$ cat src/rtl/periferico_temporizador.sv
// periferico_temporizador: memory-mapped 8-bit timer with prescaler, compare flag and interrupt.
// Optional macro TIMER_PWM_EN adds a registered PWM output and the CTRL[3] PWM_INV bit.
module periferico_temporizador #(
  parameter logic [7:0] BASE_ADDR   = 8'hF0,
  parameter logic [7:0] PRESC_RESET = 8'h00
) (
  input  logic       Clk,
  input  logic       Rst,
  input  logic [7:0] Direccion_Dato,
  input  logic [7:0] Entrada_Datos,
  input  logic       RW,
  output logic [7:0] Datos_Salida,
  output logic       Irq,
  output logic       Pwm
);

  typedef enum logic [1:0] {
    S_IDLE = 2'd0,
    S_RUN  = 2'd1,
    S_DONE = 2'd2
  } state_t;

  state_t     state_q, state_d;
  logic       auto_q, auto_d;
  logic       ie_q, ie_d;
  logic       flag_q, flag_d;
  logic       flag_set_s;
  logic       inv_s;
  logic [7:0] presc_q, presc_d;
  logic [7:0] cmp_q, cmp_d;
  logic [7:0] cnt_q, cnt_d, cnt_seq_s;
  logic [7:0] pre_q, pre_d;
  logic [7:0] dout_q, dout_d;
  logic       irq_q, irq_d;
  logic       pwm_q, pwm_d;

  logic       sel_s;
  logic [1:0] off_s;
  logic       wr_ctrl_s, wr_presc_s, wr_cmp_s, wr_cnt_s;
  logic       running_s, tick_s;
  logic [7:0] ctrl_rd_s;

  assign sel_s      = (Direccion_Dato[7:2] == BASE_ADDR[7:2]);
  assign off_s      = Direccion_Dato[1:0];
  assign wr_ctrl_s  = sel_s & RW & (off_s == 2'd0);
  assign wr_presc_s = sel_s & RW & (off_s == 2'd1);
  assign wr_cmp_s   = sel_s & RW & (off_s == 2'd2);
  assign wr_cnt_s   = sel_s & RW & (off_s == 2'd3);

  // EN is not stored separately: it reads back as "currently running".
  assign running_s  = (state_q == S_RUN);
  assign tick_s     = running_s & (pre_q == presc_q);
  assign ctrl_rd_s  = {flag_q, 3'b000, inv_s, ie_q, auto_q, running_s};

  // Next state, prescaler and counter sequencing; bus writes to CNT override below.
  always_comb begin
    state_d    = state_q;
    pre_d      = pre_q;
    cnt_seq_s  = cnt_q;
    flag_set_s = 1'b0;
    case (state_q)
      S_IDLE, S_DONE: begin
        if (wr_ctrl_s && Entrada_Datos[0]) begin
          state_d = S_RUN;
          pre_d   = 8'd0;
        end else begin
          state_d = state_q;
        end
      end
      S_RUN: begin
        if (wr_ctrl_s && !Entrada_Datos[0]) begin
          state_d = S_IDLE;
          pre_d   = 8'd0;
        end else if (tick_s) begin
          pre_d = 8'd0;
          if (cnt_q == cmp_q) begin
            flag_set_s = 1'b1;
            if (auto_q) begin
              cnt_seq_s = 8'd0;
            end else begin
              state_d = S_DONE;
            end
          end else begin
            cnt_seq_s = cnt_q + 8'd1;
          end
        end else begin
          pre_d = pre_q + 8'd1;
        end
      end
      default: begin
        state_d = S_IDLE;
        pre_d   = 8'd0;
      end
    endcase
  end

  // A hardware set beats a simultaneous write-1-to-clear.
  assign flag_d  = flag_set_s | (flag_q & ~(wr_ctrl_s & Entrada_Datos[7]));
  assign auto_d  = wr_ctrl_s  ? Entrada_Datos[1] : auto_q;
  assign ie_d    = wr_ctrl_s  ? Entrada_Datos[2] : ie_q;
  assign presc_d = wr_presc_s ? Entrada_Datos    : presc_q;
  assign cmp_d   = wr_cmp_s   ? Entrada_Datos    : cmp_q;
  assign cnt_d   = wr_cnt_s   ? Entrada_Datos    : cnt_seq_s;
  assign irq_d   = flag_q & ie_q;

`ifdef TIMER_PWM_EN
  logic inv_q;
  logic inv_d;

  assign inv_d = wr_ctrl_s ? Entrada_Datos[3] : inv_q;
  assign inv_s = inv_q;
  assign pwm_d = (running_s & (cnt_q < cmp_q)) ^ inv_q;

  // PWM polarity register.
  always_ff @(posedge Clk or negedge Rst) begin
    if (!Rst) begin
      inv_q <= 1'b0;
    end else begin
      inv_q <= inv_d;
    end
  end
`else
  assign inv_s = 1'b0;
  assign pwm_d = 1'b0;
`endif

  // Read mux; zero when unselected or writing so the bus can be ORed with RAM.
  always_comb begin
    dout_d = 8'd0;
    if (sel_s && !RW) begin
      case (off_s)
        2'd0:    dout_d = ctrl_rd_s;
        2'd1:    dout_d = presc_q;
        2'd2:    dout_d = cmp_q;
        2'd3:    dout_d = cnt_q;
        default: dout_d = 8'd0;
      endcase
    end else begin
      dout_d = 8'd0;
    end
  end

  // State and register file.
  always_ff @(posedge Clk or negedge Rst) begin
    if (!Rst) begin
      state_q <= S_IDLE;
      auto_q  <= 1'b0;
      ie_q    <= 1'b0;
      flag_q  <= 1'b0;
      presc_q <= PRESC_RESET;
      cmp_q   <= 8'hFF;
      cnt_q   <= 8'd0;
      pre_q   <= 8'd0;
      dout_q  <= 8'd0;
      irq_q   <= 1'b0;
      pwm_q   <= 1'b0;
    end else begin
      state_q <= state_d;
      auto_q  <= auto_d;
      ie_q    <= ie_d;
      flag_q  <= flag_d;
      presc_q <= presc_d;
      cmp_q   <= cmp_d;
      cnt_q   <= cnt_d;
      pre_q   <= pre_d;
      dout_q  <= dout_d;
      irq_q   <= irq_d;
      pwm_q   <= pwm_d;
    end
  end

  assign Datos_Salida = dout_q;
  assign Irq          = irq_q;
  assign Pwm          = pwm_q;

endmodule
$ cat config.mk
export PLATFORM = asap7
export DESIGN_NAME = periferico_temporizador
export DESIGN_NICKNAME = d
export VERILOG_FILES = /design/src/rtl/periferico_temporizador.sv
export SDC_FILE = /design/constraint.sdc
export NUM_CORES = 1
export LEC_CHECK = 0
export BUFFER_PORTS_ARGS = -buffer_cell BUFx4_ASAP7_75t_R
export CAP_MARGIN = 20
export CORE_MARGIN = 1.5
export CORE_UTILIZATION = 60
export CORNER = WC
export CTS_CLUSTER_DIAMETER = 50
export DETAILED_ROUTE_END_ITERATION = 12
export PLACE_DENSITY = 0.91
export SLEW_MARGIN = 15
export SYNTH_ARGS = -nofsm -noshare
export SYNTH_HDL_FRONTEND = slang
export SYNTH_SLANG_ARGS = --single-unit
$ cat constraint.sdc
# times in ps, capacitances in fF
create_clock -name Clk -period 880 [get_ports Clk]
set_input_delay 44 -clock Clk [delete_from_list [all_inputs] [get_ports Clk]]
set_output_delay 44 -clock Clk [all_outputs]
set_load 5 [all_outputs]
==> results of run 1 <==
-- state kept, by name (all words and copies together) (netlist names) --
signal	cells
auto_q	1
flag_q	1
presc_q	8
cnt_q	8
cmp_q	8
Irq	1
Datos_Salida	8
ie_q	1
state_q	2
pre_q	8
-- worst paths after layout --
check                                  start              end  slack [ps]
min reg2reg                           flag_q              Irq          79
min                        Direccion_Dato[0]  Datos_Salida[0]           3
max reg2reg                         pre_q[3]         cnt_q[1]         346
max                                 pre_q[3]         cnt_q[1]         346
max in group asynchronous                Rst         cmp_q[0]         756
min in group asynchronous                Rst         pre_q[5]          20
-- synthesized netlist by cell type, types with 7 or more instances --
library cell and number:
DFFASRHQNx1_ASAP7_75t_R 46, NOR2x1_ASAP7_75t_R 29, AO21x2_ASAP7_75t_R 7, OR3x1_ASAP7_75t_R 8
AO21x1_ASAP7_75t_R 30, OR4x1_ASAP7_75t_R 8, AND2x2_ASAP7_75t_R 13, AND3x1_ASAP7_75t_R 8
OA211x2_ASAP7_75t_R 12, OA21x2_ASAP7_75t_R 12, XOR2x2_ASAP7_75t_R 17, AO22x1_ASAP7_75t_R 10
BUFx2_ASAP7_75t_R 8, INVx1_ASAP7_75t_R 29, NAND2x1_ASAP7_75t_R 18
-- cells by family after synthesis --
kind of cell,synth area share [%]
AO/OA/AOI/OAI,21.2
other,0.215
XOR/XNOR,7.92
buffers and inverters,5.56
flip-flops,42.9
AND/OR/NAND/NOR,22.3
-- worst register-to-register path, delay by kind of cell (launching register included) --
family          cells  stage delay, ps
compound gates      3             172
simple gates        2             147
flops               1             137
xor+xnor            1              54
-- power by group --
group,total (mW),internal (mW),switching [mW]
Combinational,0.0217,0.0121,0.00921
Sequential,0.0452,0.0402,0.00482
Clock,0.0229,0.00609,0.0168
Total,0.0898,0.0585,0.0309
-- routing by layer --
layer / vias to the layer above / track usage [%] / part of all wire (%) / wire length, um
M6: 0 / 0 / 0 / 0
M7: - / 0 / 0 / 0
M1: 1089 / - / - / -
M4: 25 / 1.54 / 12 / 94
M3: 226 / 16.9 / 52 / 418
M5: 0 / 2.66 / 3.6 / 29
M2: 1584 / 18.4 / 33 / 262
-- final cells by class --
class	count	share of cell area [%]
Multi-Input combinational cell	199	43.9
Sequential cell	46	36.7
Timing Repair Buffer	37	7.33
Tie cell	47	4.32
Tap cell	60	3.68
Inverter	30	2.79
Clock buffer	5	0.766
Clock inverter	3	0.521
-- per-stage QoR --
step                      setup WS (ps)  utilization (%)  instance area, um2
after floorplan                     399                -                42.6
after global placement              372             69.5                46.2
after detailed placement            363             69.5                46.2
after CTS                           349             71.4                47.5
after global routing                336             71.5                47.6
final                               346             71.5                47.6
==> impl_metrics.ini, run 1 <==
[outcome]
outcome = complete, no violations

[grt]
grt_max_degree = 47
global_route.overflow_total = 0
grt_first_pass_wirelength_um = 1300
grt_pass1_vias = 2679
global_route.usage.total_pct = 8.09

[routing]
route.detailed.wl_per_inst_um = 1.88
route.final.wire_length_um = 804
first_pass_iters = 4
drt_drc_violations_left = 0
antenna_violating_nets_post_route = 0
dr_total_vias = 2924
drt_iter0_drc = 111
viasPerCell = 6.85

[final_layout]
fill_cells = 360
layoutNonFillerInstCount = 427
multi_input_comb_area_um2 = 20.9
mostFrequentLayoutCells = 46 x DFFASRHQNx1_ASAP7_75t_R, 46 x TIEHIx1_ASAP7_75t_R, 30 x AO21x1_ASAP7_75t_R
drive_gt1_share_pct = 31.6
nNetsFinal = 385
sequential_cell_area_um2 = 17.4
antenna_cells_inserted = 0
layout-area-overhead-vs-synth_pct = 16.9

[clock_network]
cts_tree = done
cts.root.buffer_cell = BUFx2_ASAP7_75t_R
worst_skew_pair.late_latency_ps = 89
hold_buffers = 9
cts_made_buffers = 5
cts_repair_resize_count = 0
ctsHtreeMaxLevel = 2
tritoncts_num_sinks = 46
cts.repair_timing.setup_buffer_count = 0
clockBufferDepth = 2
clk_transition_reported_paths_ps = 71

[yosys]
synth_area_um2 = 40.7
synth.area.top_cells = DFFASRHQNx1_ASAP7_75t_R 43%, XOR2x2_ASAP7_75t_R 6.7%, AO21x1_ASAP7_75t_R 6.5%
synth.yosys.seq_area_share_pct = 42.9
synth_top_area_share_pct = 42.9
synth_area_per_cell_um2 = 0.141
ys_seq_elements = 46
ys_dominant_reg_cell = DFFASRHQNx1_ASAP7_75t_R
synth.largest_area_cell = DFFASRHQNx1_ASAP7_75t_R
synth.distinct_cells = 34
synthesis.yosys.warnings = 1
synthesis.instances = 288
asyncSetResetFlopFracSynth_pct = 100

[worst_setup_path]
crit_path_cell_chain = XOR2x1 > OR4x1 > OR5x1 > AO21x2 > AOI21x1 > AO22x2
worst_path_largest_cell_delay_ps = 137
cell_count_of_the_worst_reg_to_reg_path = 6
required_ps = 943
cp-start-kind = flop
timing_worst_setup_path_type = flop to flop
timing.critical_path.arrival_ps = 598
crit_buf_inv = 0
timing.critical_path.slowest_stage_cell = DFFASRHQNx1_ASAP7_75t_R
worst_path_dominant_cell_family = compound AO/OA/AOI/OAI gates
crit_cells = 6
timing.critical_path.fanout_max = 9
sort_of_element_at_the_end_of_the_critical_path = flop

[worst_hold_path]
min_path_cells = 3
holdCritPathClass = input pin to flop

[floorplanning]
rows = 30
placeableCoreArea_um2 = 66.5
floorplan.die.height_um = 11.2
io_pins = 29
initial_core_util_pct = 61.2
die_w_um = 11.2
floorplan.die_area_um2 = 126

[pwr]
static_leakage_nw = 509
ir_worst_vdd_v = 0.000585
pwrdens_mw_per_mm2 = 1890
power_uw = 89.8

[timing]
finalSetupViolCount = 0
grt_setup_unrepaired = no
finalHoldWorstSlack_ps = 3.19
report.final.hold_viol_count = 0
max-slew-margin-rel_pct = 29.9
final.min_clock_period_ps = 534
setup-tns-final_ps = 0
layout_worst_path_cycle_share_pct = 60.7
fmax_mhz = 1870
maxSlewViolCount = 0
worst_clock_skew_ps = 10.5
worst_slew_pin_slew_ps = 224

[placed_design]
place.detailed.hpwl_um = 618
portBuffers = 27
globalplace.congestion = 0.522
placed_cells_incl_taps = 409

[run]
drv.max_cap_violation_count = 0
(Power assumes the default switching activity.)
==> inputs of run 2 (changes only) <==
Settings changed: ABC_AREA set to 1, PLACE_DENSITY 0.91 to 0.9.
Clock period 880 ps to 550 ps, I/O delays scaled along.
==> run 2 against run 1 <==
- first-iteration DRC count decreased by 49%
- non-clock buffer count increased by 5
- cell count increased by 22%
- clock skew decreased by 0.96 ps
- largest cell class unchanged
==> impl_metrics.ini, run 2 <==
[placed_design]
place_worst_setup_slack_ps = 93.6
globalplace.congestion = 0.557
placed_cells_incl_taps = 499
portBuffers = 27
place.detailed.hpwl_um = 753

[worst_setup_path]
crit_path_cell_chain = NOR2x1 > NAND2x1 > NOR2x1 > NAND2x1 > NOR2x1 > NAND2x1 > XNOR2x2 > OAI22x1
worstSetupStartpoint = pre_q[0]
required_ps = 603
sort_of_element_at_the_end_of_the_critical_path = flop
cp-start-kind = flop
timing.critical_path.slowest_stage_cell = DFFASRHQNx1_ASAP7_75t_R
timing.critical_path.arrival_ps = 519
worst_path_largest_cell_delay_ps = 141
reg_to_reg_critical_path_startpoint = pre_q[0]
timing_worst_setup_path_type = flop to flop
timing.critical_path.fanout_max = 7
cell_count_of_the_worst_reg_to_reg_path = 8

[final_layout]
layoutNonFillerInstCount = 522
layout_commonest_cell = INVx1_ASAP7_75t_R
layout-area-overhead-vs-synth_pct = 15.5
nNetsFinal = 474
mostFrequentLayoutCells = 57 x INVx1_ASAP7_75t_R, 50 x NAND2x1_ASAP7_75t_R, 46 x DFFASRHQNx1_ASAP7_75t_R, 46 x TIEHIx1_ASAP7_75t_R, 33 x NOR2x1_ASAP7_75t_R
antenna_cells_inserted = 0
drive_gt1_share_pct = 24.8

[pwr]
pwrdens_mw_per_mm2 = 3650
sequentialPowerShare_pct = 37.6
power_frac_comb_pct = 40.7
power_uw = 209
static_leakage_nw = 609
power.share.clock_pct = 21.7
power.internal_uw = 126
sw_frac_of_total_pct = 39.3
switchingPower_uw = 82.2
ir_worst_vdd_v = 0.00188

[clock_network]
clockBufferDepth = 2
clk_transition_reported_paths_ps = 66
ctsHtreeMaxLevel = 2
worst_skew_pair.late_latency_ps = 86
cts_tree = done
cts_made_buffers = 5
tritoncts_num_sinks = 46
cts.root.buffer_cell = BUFx2_ASAP7_75t_R

[timing]
final.min_clock_period_ps = 466
finalHoldWorstSlack_ps = 2.39
fmax_mhz = 2150
finalSetupViolCount = 0
layout_worst_path_cycle_share_pct = 84.7
setup-tns-final_ps = 0
maxSlewViolCount = 0
worst_clock_skew_ps = 9.56
worst_slew_pin_slew_ps = 239
report.final.hold_viol_count = 0
grt_setup_unrepaired = no
max-slew-margin-rel_pct = 25.3
timing.final.ws_setup_ps = 84.1

[floorplanning]
io_pins = 29
floorplan.die_area_um2 = 146
placeableCoreArea_um2 = 80.8
die_w_um = 12.1
rows = 33
floorplan.die.height_um = 12.1
initial_core_util_pct = 61.4

[yosys]
asyncSetResetFlopFracSynth_pct = 100
synthesis.yosys.warnings = 1
synth_top_area_share_pct = 35.1
synth_area_per_cell_um2 = 0.133
synth.distinct_cells = 35
synth.largest_area_cell = DFFASRHQNx1_ASAP7_75t_R
most_repeated_cell_in_the_gate_level_netlist_after_synthesis = INVx1_ASAP7_75t_R
synth.yosys.seq_area_share_pct = 35.1
ys_dominant_reg_cell = DFFASRHQNx1_ASAP7_75t_R
synth.area.top_cells = DFFASRHQNx1_ASAP7_75t_R 35%, NAND2x1_ASAP7_75t_R 8.8%, XOR2x2_ASAP7_75t_R 7.1%
synthesis.instances = 373
synth_area_um2 = 49.6
synth_top_cells_by_count = 57 x INVx1_ASAP7_75t_R, 50 x NAND2x1_ASAP7_75t_R, 46 x DFFASRHQNx1_ASAP7_75t_R, 33 x NOR2x1_ASAP7_75t_R
ys_seq_elements = 46

[worst_hold_path]
min_path_cells = 4
holdCritPathClass = input pin to flop
hold_path.startpoint = Entrada_Datos[1]

[run]
drv.max_cap_violation_count = 0

[routing]
antenna_violating_nets_post_route = 0
route.final.wire_length_um = 965
route.detailed.wl_per_inst_um = 1.85
drt_drc_violations_left = 0
viasPerCell = 6.68
dr_total_vias = 3485
drt_iter0_drc = 57
first_pass_iters = 4

[grt]
grt_first_pass_wirelength_um = 1550
global_route.usage.total_pct = 8.05
grt_pass1_vias = 3172
global_route.overflow_total = 0
grt_max_degree = 39

[outcome]
outcome = complete, no violations
run 2: power by group through the flow:
stage	registers (mW)	clock network, mW	logic, mW
6_report	0.0788	0.0453	0.0852
5_1_grt	0.0798	0.0476	0.0890
4_1_cts	0.0788	0.0453	0.0844
3_5_place_dp	0.0806	0	0.0826
3_3_place_gp	0.0804	0	0.0813
2_1_floorplan	0.0757	0	0.0770
run 2: worst paths after layout:
check | end | slack, ps
worst max-delay path | pre_q[7] | 84
worst min-delay path | cnt_q[1] | 2
worst max register to register | pre_q[7] | 84
worst min register to register | state_q[1] | 85
max in group asynchronous | cnt_q[5] | 442
min in group asynchronous | cmp_q[7] | 5
run 2: timing repair:
item                                   4_1_cts  5_1_grt
setup buffers                                0        0
endpoints found under the hold margin       66        2
hold buffers                                13        2
run 2: cell type report:
class	count	area, um2
multi-input cells	254	28.5
repair buffers	42	3.92
clock buffers	7	0.773
clock inverters	1	0.0729
well taps	66	1.92
flip-flops and latches	46	17.4
tie cells	47	2.06
inverters	59	2.62
fillers	393	23.5
run 2: routing by layer:
metal  vias up  track usage (%)  wire (um)
M7           -                0          0
M4          15             1.91        134
M3         264             17.3        494
M5           0            0.969         12
M1        1310                -          -
M6           0                0          0
M2        1896             18.6        323
run 2: logic make-up (layout without fill, tap and decap cells):
family,count (synthesis),count (layout),synth area share [%]
compound gates,82,82,18.9
xor+xnor,32,32,10.4
buf+inv,71,109,7.23
flops,46,46,35.1
other cells,2,47,0.176
simple gates,140,140,28.2
run 2: stage by stage:
step	instance area, um2	util, %
after floorplan	51.6	-
after global placement	55.3	68.4
after detailed placement	55.3	68.4
after CTS	57.2	70.7
after global routing	57.3	70.9
final	57.3	70.9
run 2: worst max-delay path: cells and delay by family, from the launching register on:
kind,cells,cell delay (ps)
XOR/XNOR,1,58
AO/OA/AOI/OAI,1,21
flip-flops,1,141
AND/OR/NAND/NOR,6,214
==> inputs of run 3 (changes only) <==
Clock period 550 ps to 475 ps, I/O delays scaled along.
==> run 3 against run 2 <==
- design area is 2.3% higher
- clock skew is 0.77 ps higher
- critical path depth stayed put
- sequential cell count stayed put
- largest cell class unchanged
==> impl_metrics.ini, run 3 (synthesis gave the netlist of run 2 again) <==
[outcome]
outcome = complete, no violations

[clock_network]
clockBufferDepth = 2
cts_tree = done
worst_skew_pair.late_latency_ps = 83
cts_made_buffers = 5
tritoncts_num_sinks = 46
clk_transition_reported_paths_ps = 56
cts_repair_resize_count = 0
ctsHtreeMaxLevel = 2
cts.root.buffer_cell = BUFx2_ASAP7_75t_R

[routing]
first_pass_iters = 3
wl_m3_um = 510
viasPerCell = 6.53
m2Wirelength_um = 342
route.final.wire_length_um = 988
antenna_violating_nets_post_route = 0
route.detailed.wl_per_inst_um = 1.83
dr_total_vias = 3526
drt_drc_violations_left = 0
drt_iter0_drc = 33
wl_m4_um = 120

[grt]
global_route.overflow_total = 0
global_route.usage.total_pct = 8.34
grt_pass1_vias = 3281
grt_max_degree = 39
grt_first_pass_wirelength_um = 1590

[pwr]
ir_worst_vdd_v = 0.00135
static_leakage_nw = 638
pwrdens_mw_per_mm2 = 4010

[run]
drv.max_cap_violation_count = 0

[timing]
report.final.hold_viol_count = 0
layout_worst_path_cycle_share_pct = 97.2
final.min_clock_period_ps = 462
timing.final.ws_setup_ps = 13.1
grt_setup_unrepaired = no
maxSlewViolCount = 0
max-slew-margin-rel_pct = 29.4
finalSetupViolCount = 0
worst_clock_skew_ps = 10.3
worst_slew_pin_slew_ps = 226
setup-tns-final_ps = 0
fmax_mhz = 2170

[floorplanning]
floorplan.die_area_um2 = 146
die_w_um = 12.1
rows = 33
initial_core_util_pct = 61.4
placeableCoreArea_um2 = 80.8
io_pins = 29
floorplan.die.height_um = 12.1

[worst_setup_path]
timing.critical_path.fanout_max = 8
timing_worst_setup_path_type = flop to flop
ff2ff_setup_slack_ps = 13
timing.critical_path.slowest_stage_cell = DFFASRHQNx1_ASAP7_75t_R
required_ps = 527
worst_path_largest_cell_delay_ps = 133
crit_path_cell_chain = INVx1 > NAND2x1 > NAND2x1 > NOR3x1 > NAND3x1 > OAI21x1 > AND2x4 > AOI21x1
timing.critical_path.arrival_ps = 514
cp_common_cell = NAND2x1_ASAP7_75t_R
sort_of_element_at_the_end_of_the_critical_path = flop
cp-start-kind = flop

[placed_design]
globalplace.congestion = 0.554
place_worst_setup_slack_ps = 24.9
portBuffers = 27
place.detailed.hpwl_um = 781

[final_layout]
mostFrequentLayoutCells = 57 x INVx1_ASAP7_75t_R, 50 x NAND2x1_ASAP7_75t_R, 46 x DFFASRHQNx1_ASAP7_75t_R, 46 x TIEHIx1_ASAP7_75t_R, 38 x BUFx2_ASAP7_75t_R
antenna_cells_inserted = 0
drive_gt1_share_pct = 27.6
layout_commonest_cell = INVx1_ASAP7_75t_R
nNetsFinal = 494
layout-area-overhead-vs-synth_pct = 18.2

[worst_hold_path]
holdCritPathClass = input pin to flop
-- run 3: cell count changes in the layout (fill, tap and decap cells not counted), sizes merged --
| cell | before | now |
|---|---|---|
| BUF | 49 | 68 |
| INV | 60 | 59 |
-- run 3: per-stage QoR --
| stage | total power, mW | hold WS (ps) | utilization (%) | cells | instance area (um2) |
|---|---|---|---|---|---|
| 2_1_floorplan | 0.177 | -19.1 | - | 418 | 51.6 |
| 3_3_place_gp | 0.191 | 69.8 | 69.9 | 516 | 56.5 |
| 3_5_place_dp | 0.193 | 70.1 | 69.9 | 516 | 56.5 |
| 4_1_cts | 0.233 | 0.331 | 71.7 | 534 | 58.0 |
| 5_1_grt | 0.244 | 0.209 | 72.5 | 540 | 58.6 |
| 6_report | 0.235 | 4.43 | 72.5 | 540 | 58.6 |
-- run 3: cell type report --
type	count	area, um2
multi-input combinational	254	28.5
tap	66	1.92
inverter	59	2.62
tie	47	2.06
fill	402	22.2
sequential	46	17.4
timing repair buffer	62	5.54
clock buffer	6	0.539
-- run 3: metal layers --
metal | GRT usage [%] | part of all wire, % | vias to the layer above
M7 | 0 | 0 | -
M6 | 0 | 0 | 0
M5 | 1.50 | 1.4 | 0
M4 | 2.50 | 12 | 15
M3 | 17.5 | 52 | 226
M2 | 18.9 | 35 | 1936
M1 | - | - | 1349
-- run 3: power breakdown --
group | leakage (nW) | switching [mW] | total (mW) | internal, mW
Clock | 8.02 | 0.0259 | 0.0399 | 0.0140
Sequential | 98.9 | 0.0119 | 0.0878 | 0.0758
Combinational | 531 | 0.0555 | 0.107 | 0.0515
Total | 638 | 0.0933 | 0.235 | 0.141
-- run 3: worst paths after layout --
path | to | cells past startpoint | startpoint
min in group asynchronous | cmp_q[3] | 4 | Rst
min | flag_q | 4 | Entrada_Datos[7]
max reg2reg | cnt_q[7] | 8 | presc_q[2]
max | cnt_q[7] | 8 | presc_q[2]
max in group asynchronous | cnt_q[6] | 6 | Rst
min reg2reg | state_q[1] | 1 | state_q[1]
-- run 3: what timing repair did --
item | 4_1_cts | 5_1_grt
endpoints found under the hold margin | 62 | 2
hold buffers | 12 | 2
setup buffers | 0 | 2
setup endpoints to repair | 0 | 1
-- run 3: worst max-delay path: cells and delay by family (launching register included) --
family / cells / cell delay, ps
and+or+nand+nor: 5 / 178
DFF: 1 / 133
buffers and inverters: 1 / 48
AOI/OAI and AO/OA: 2 / 74
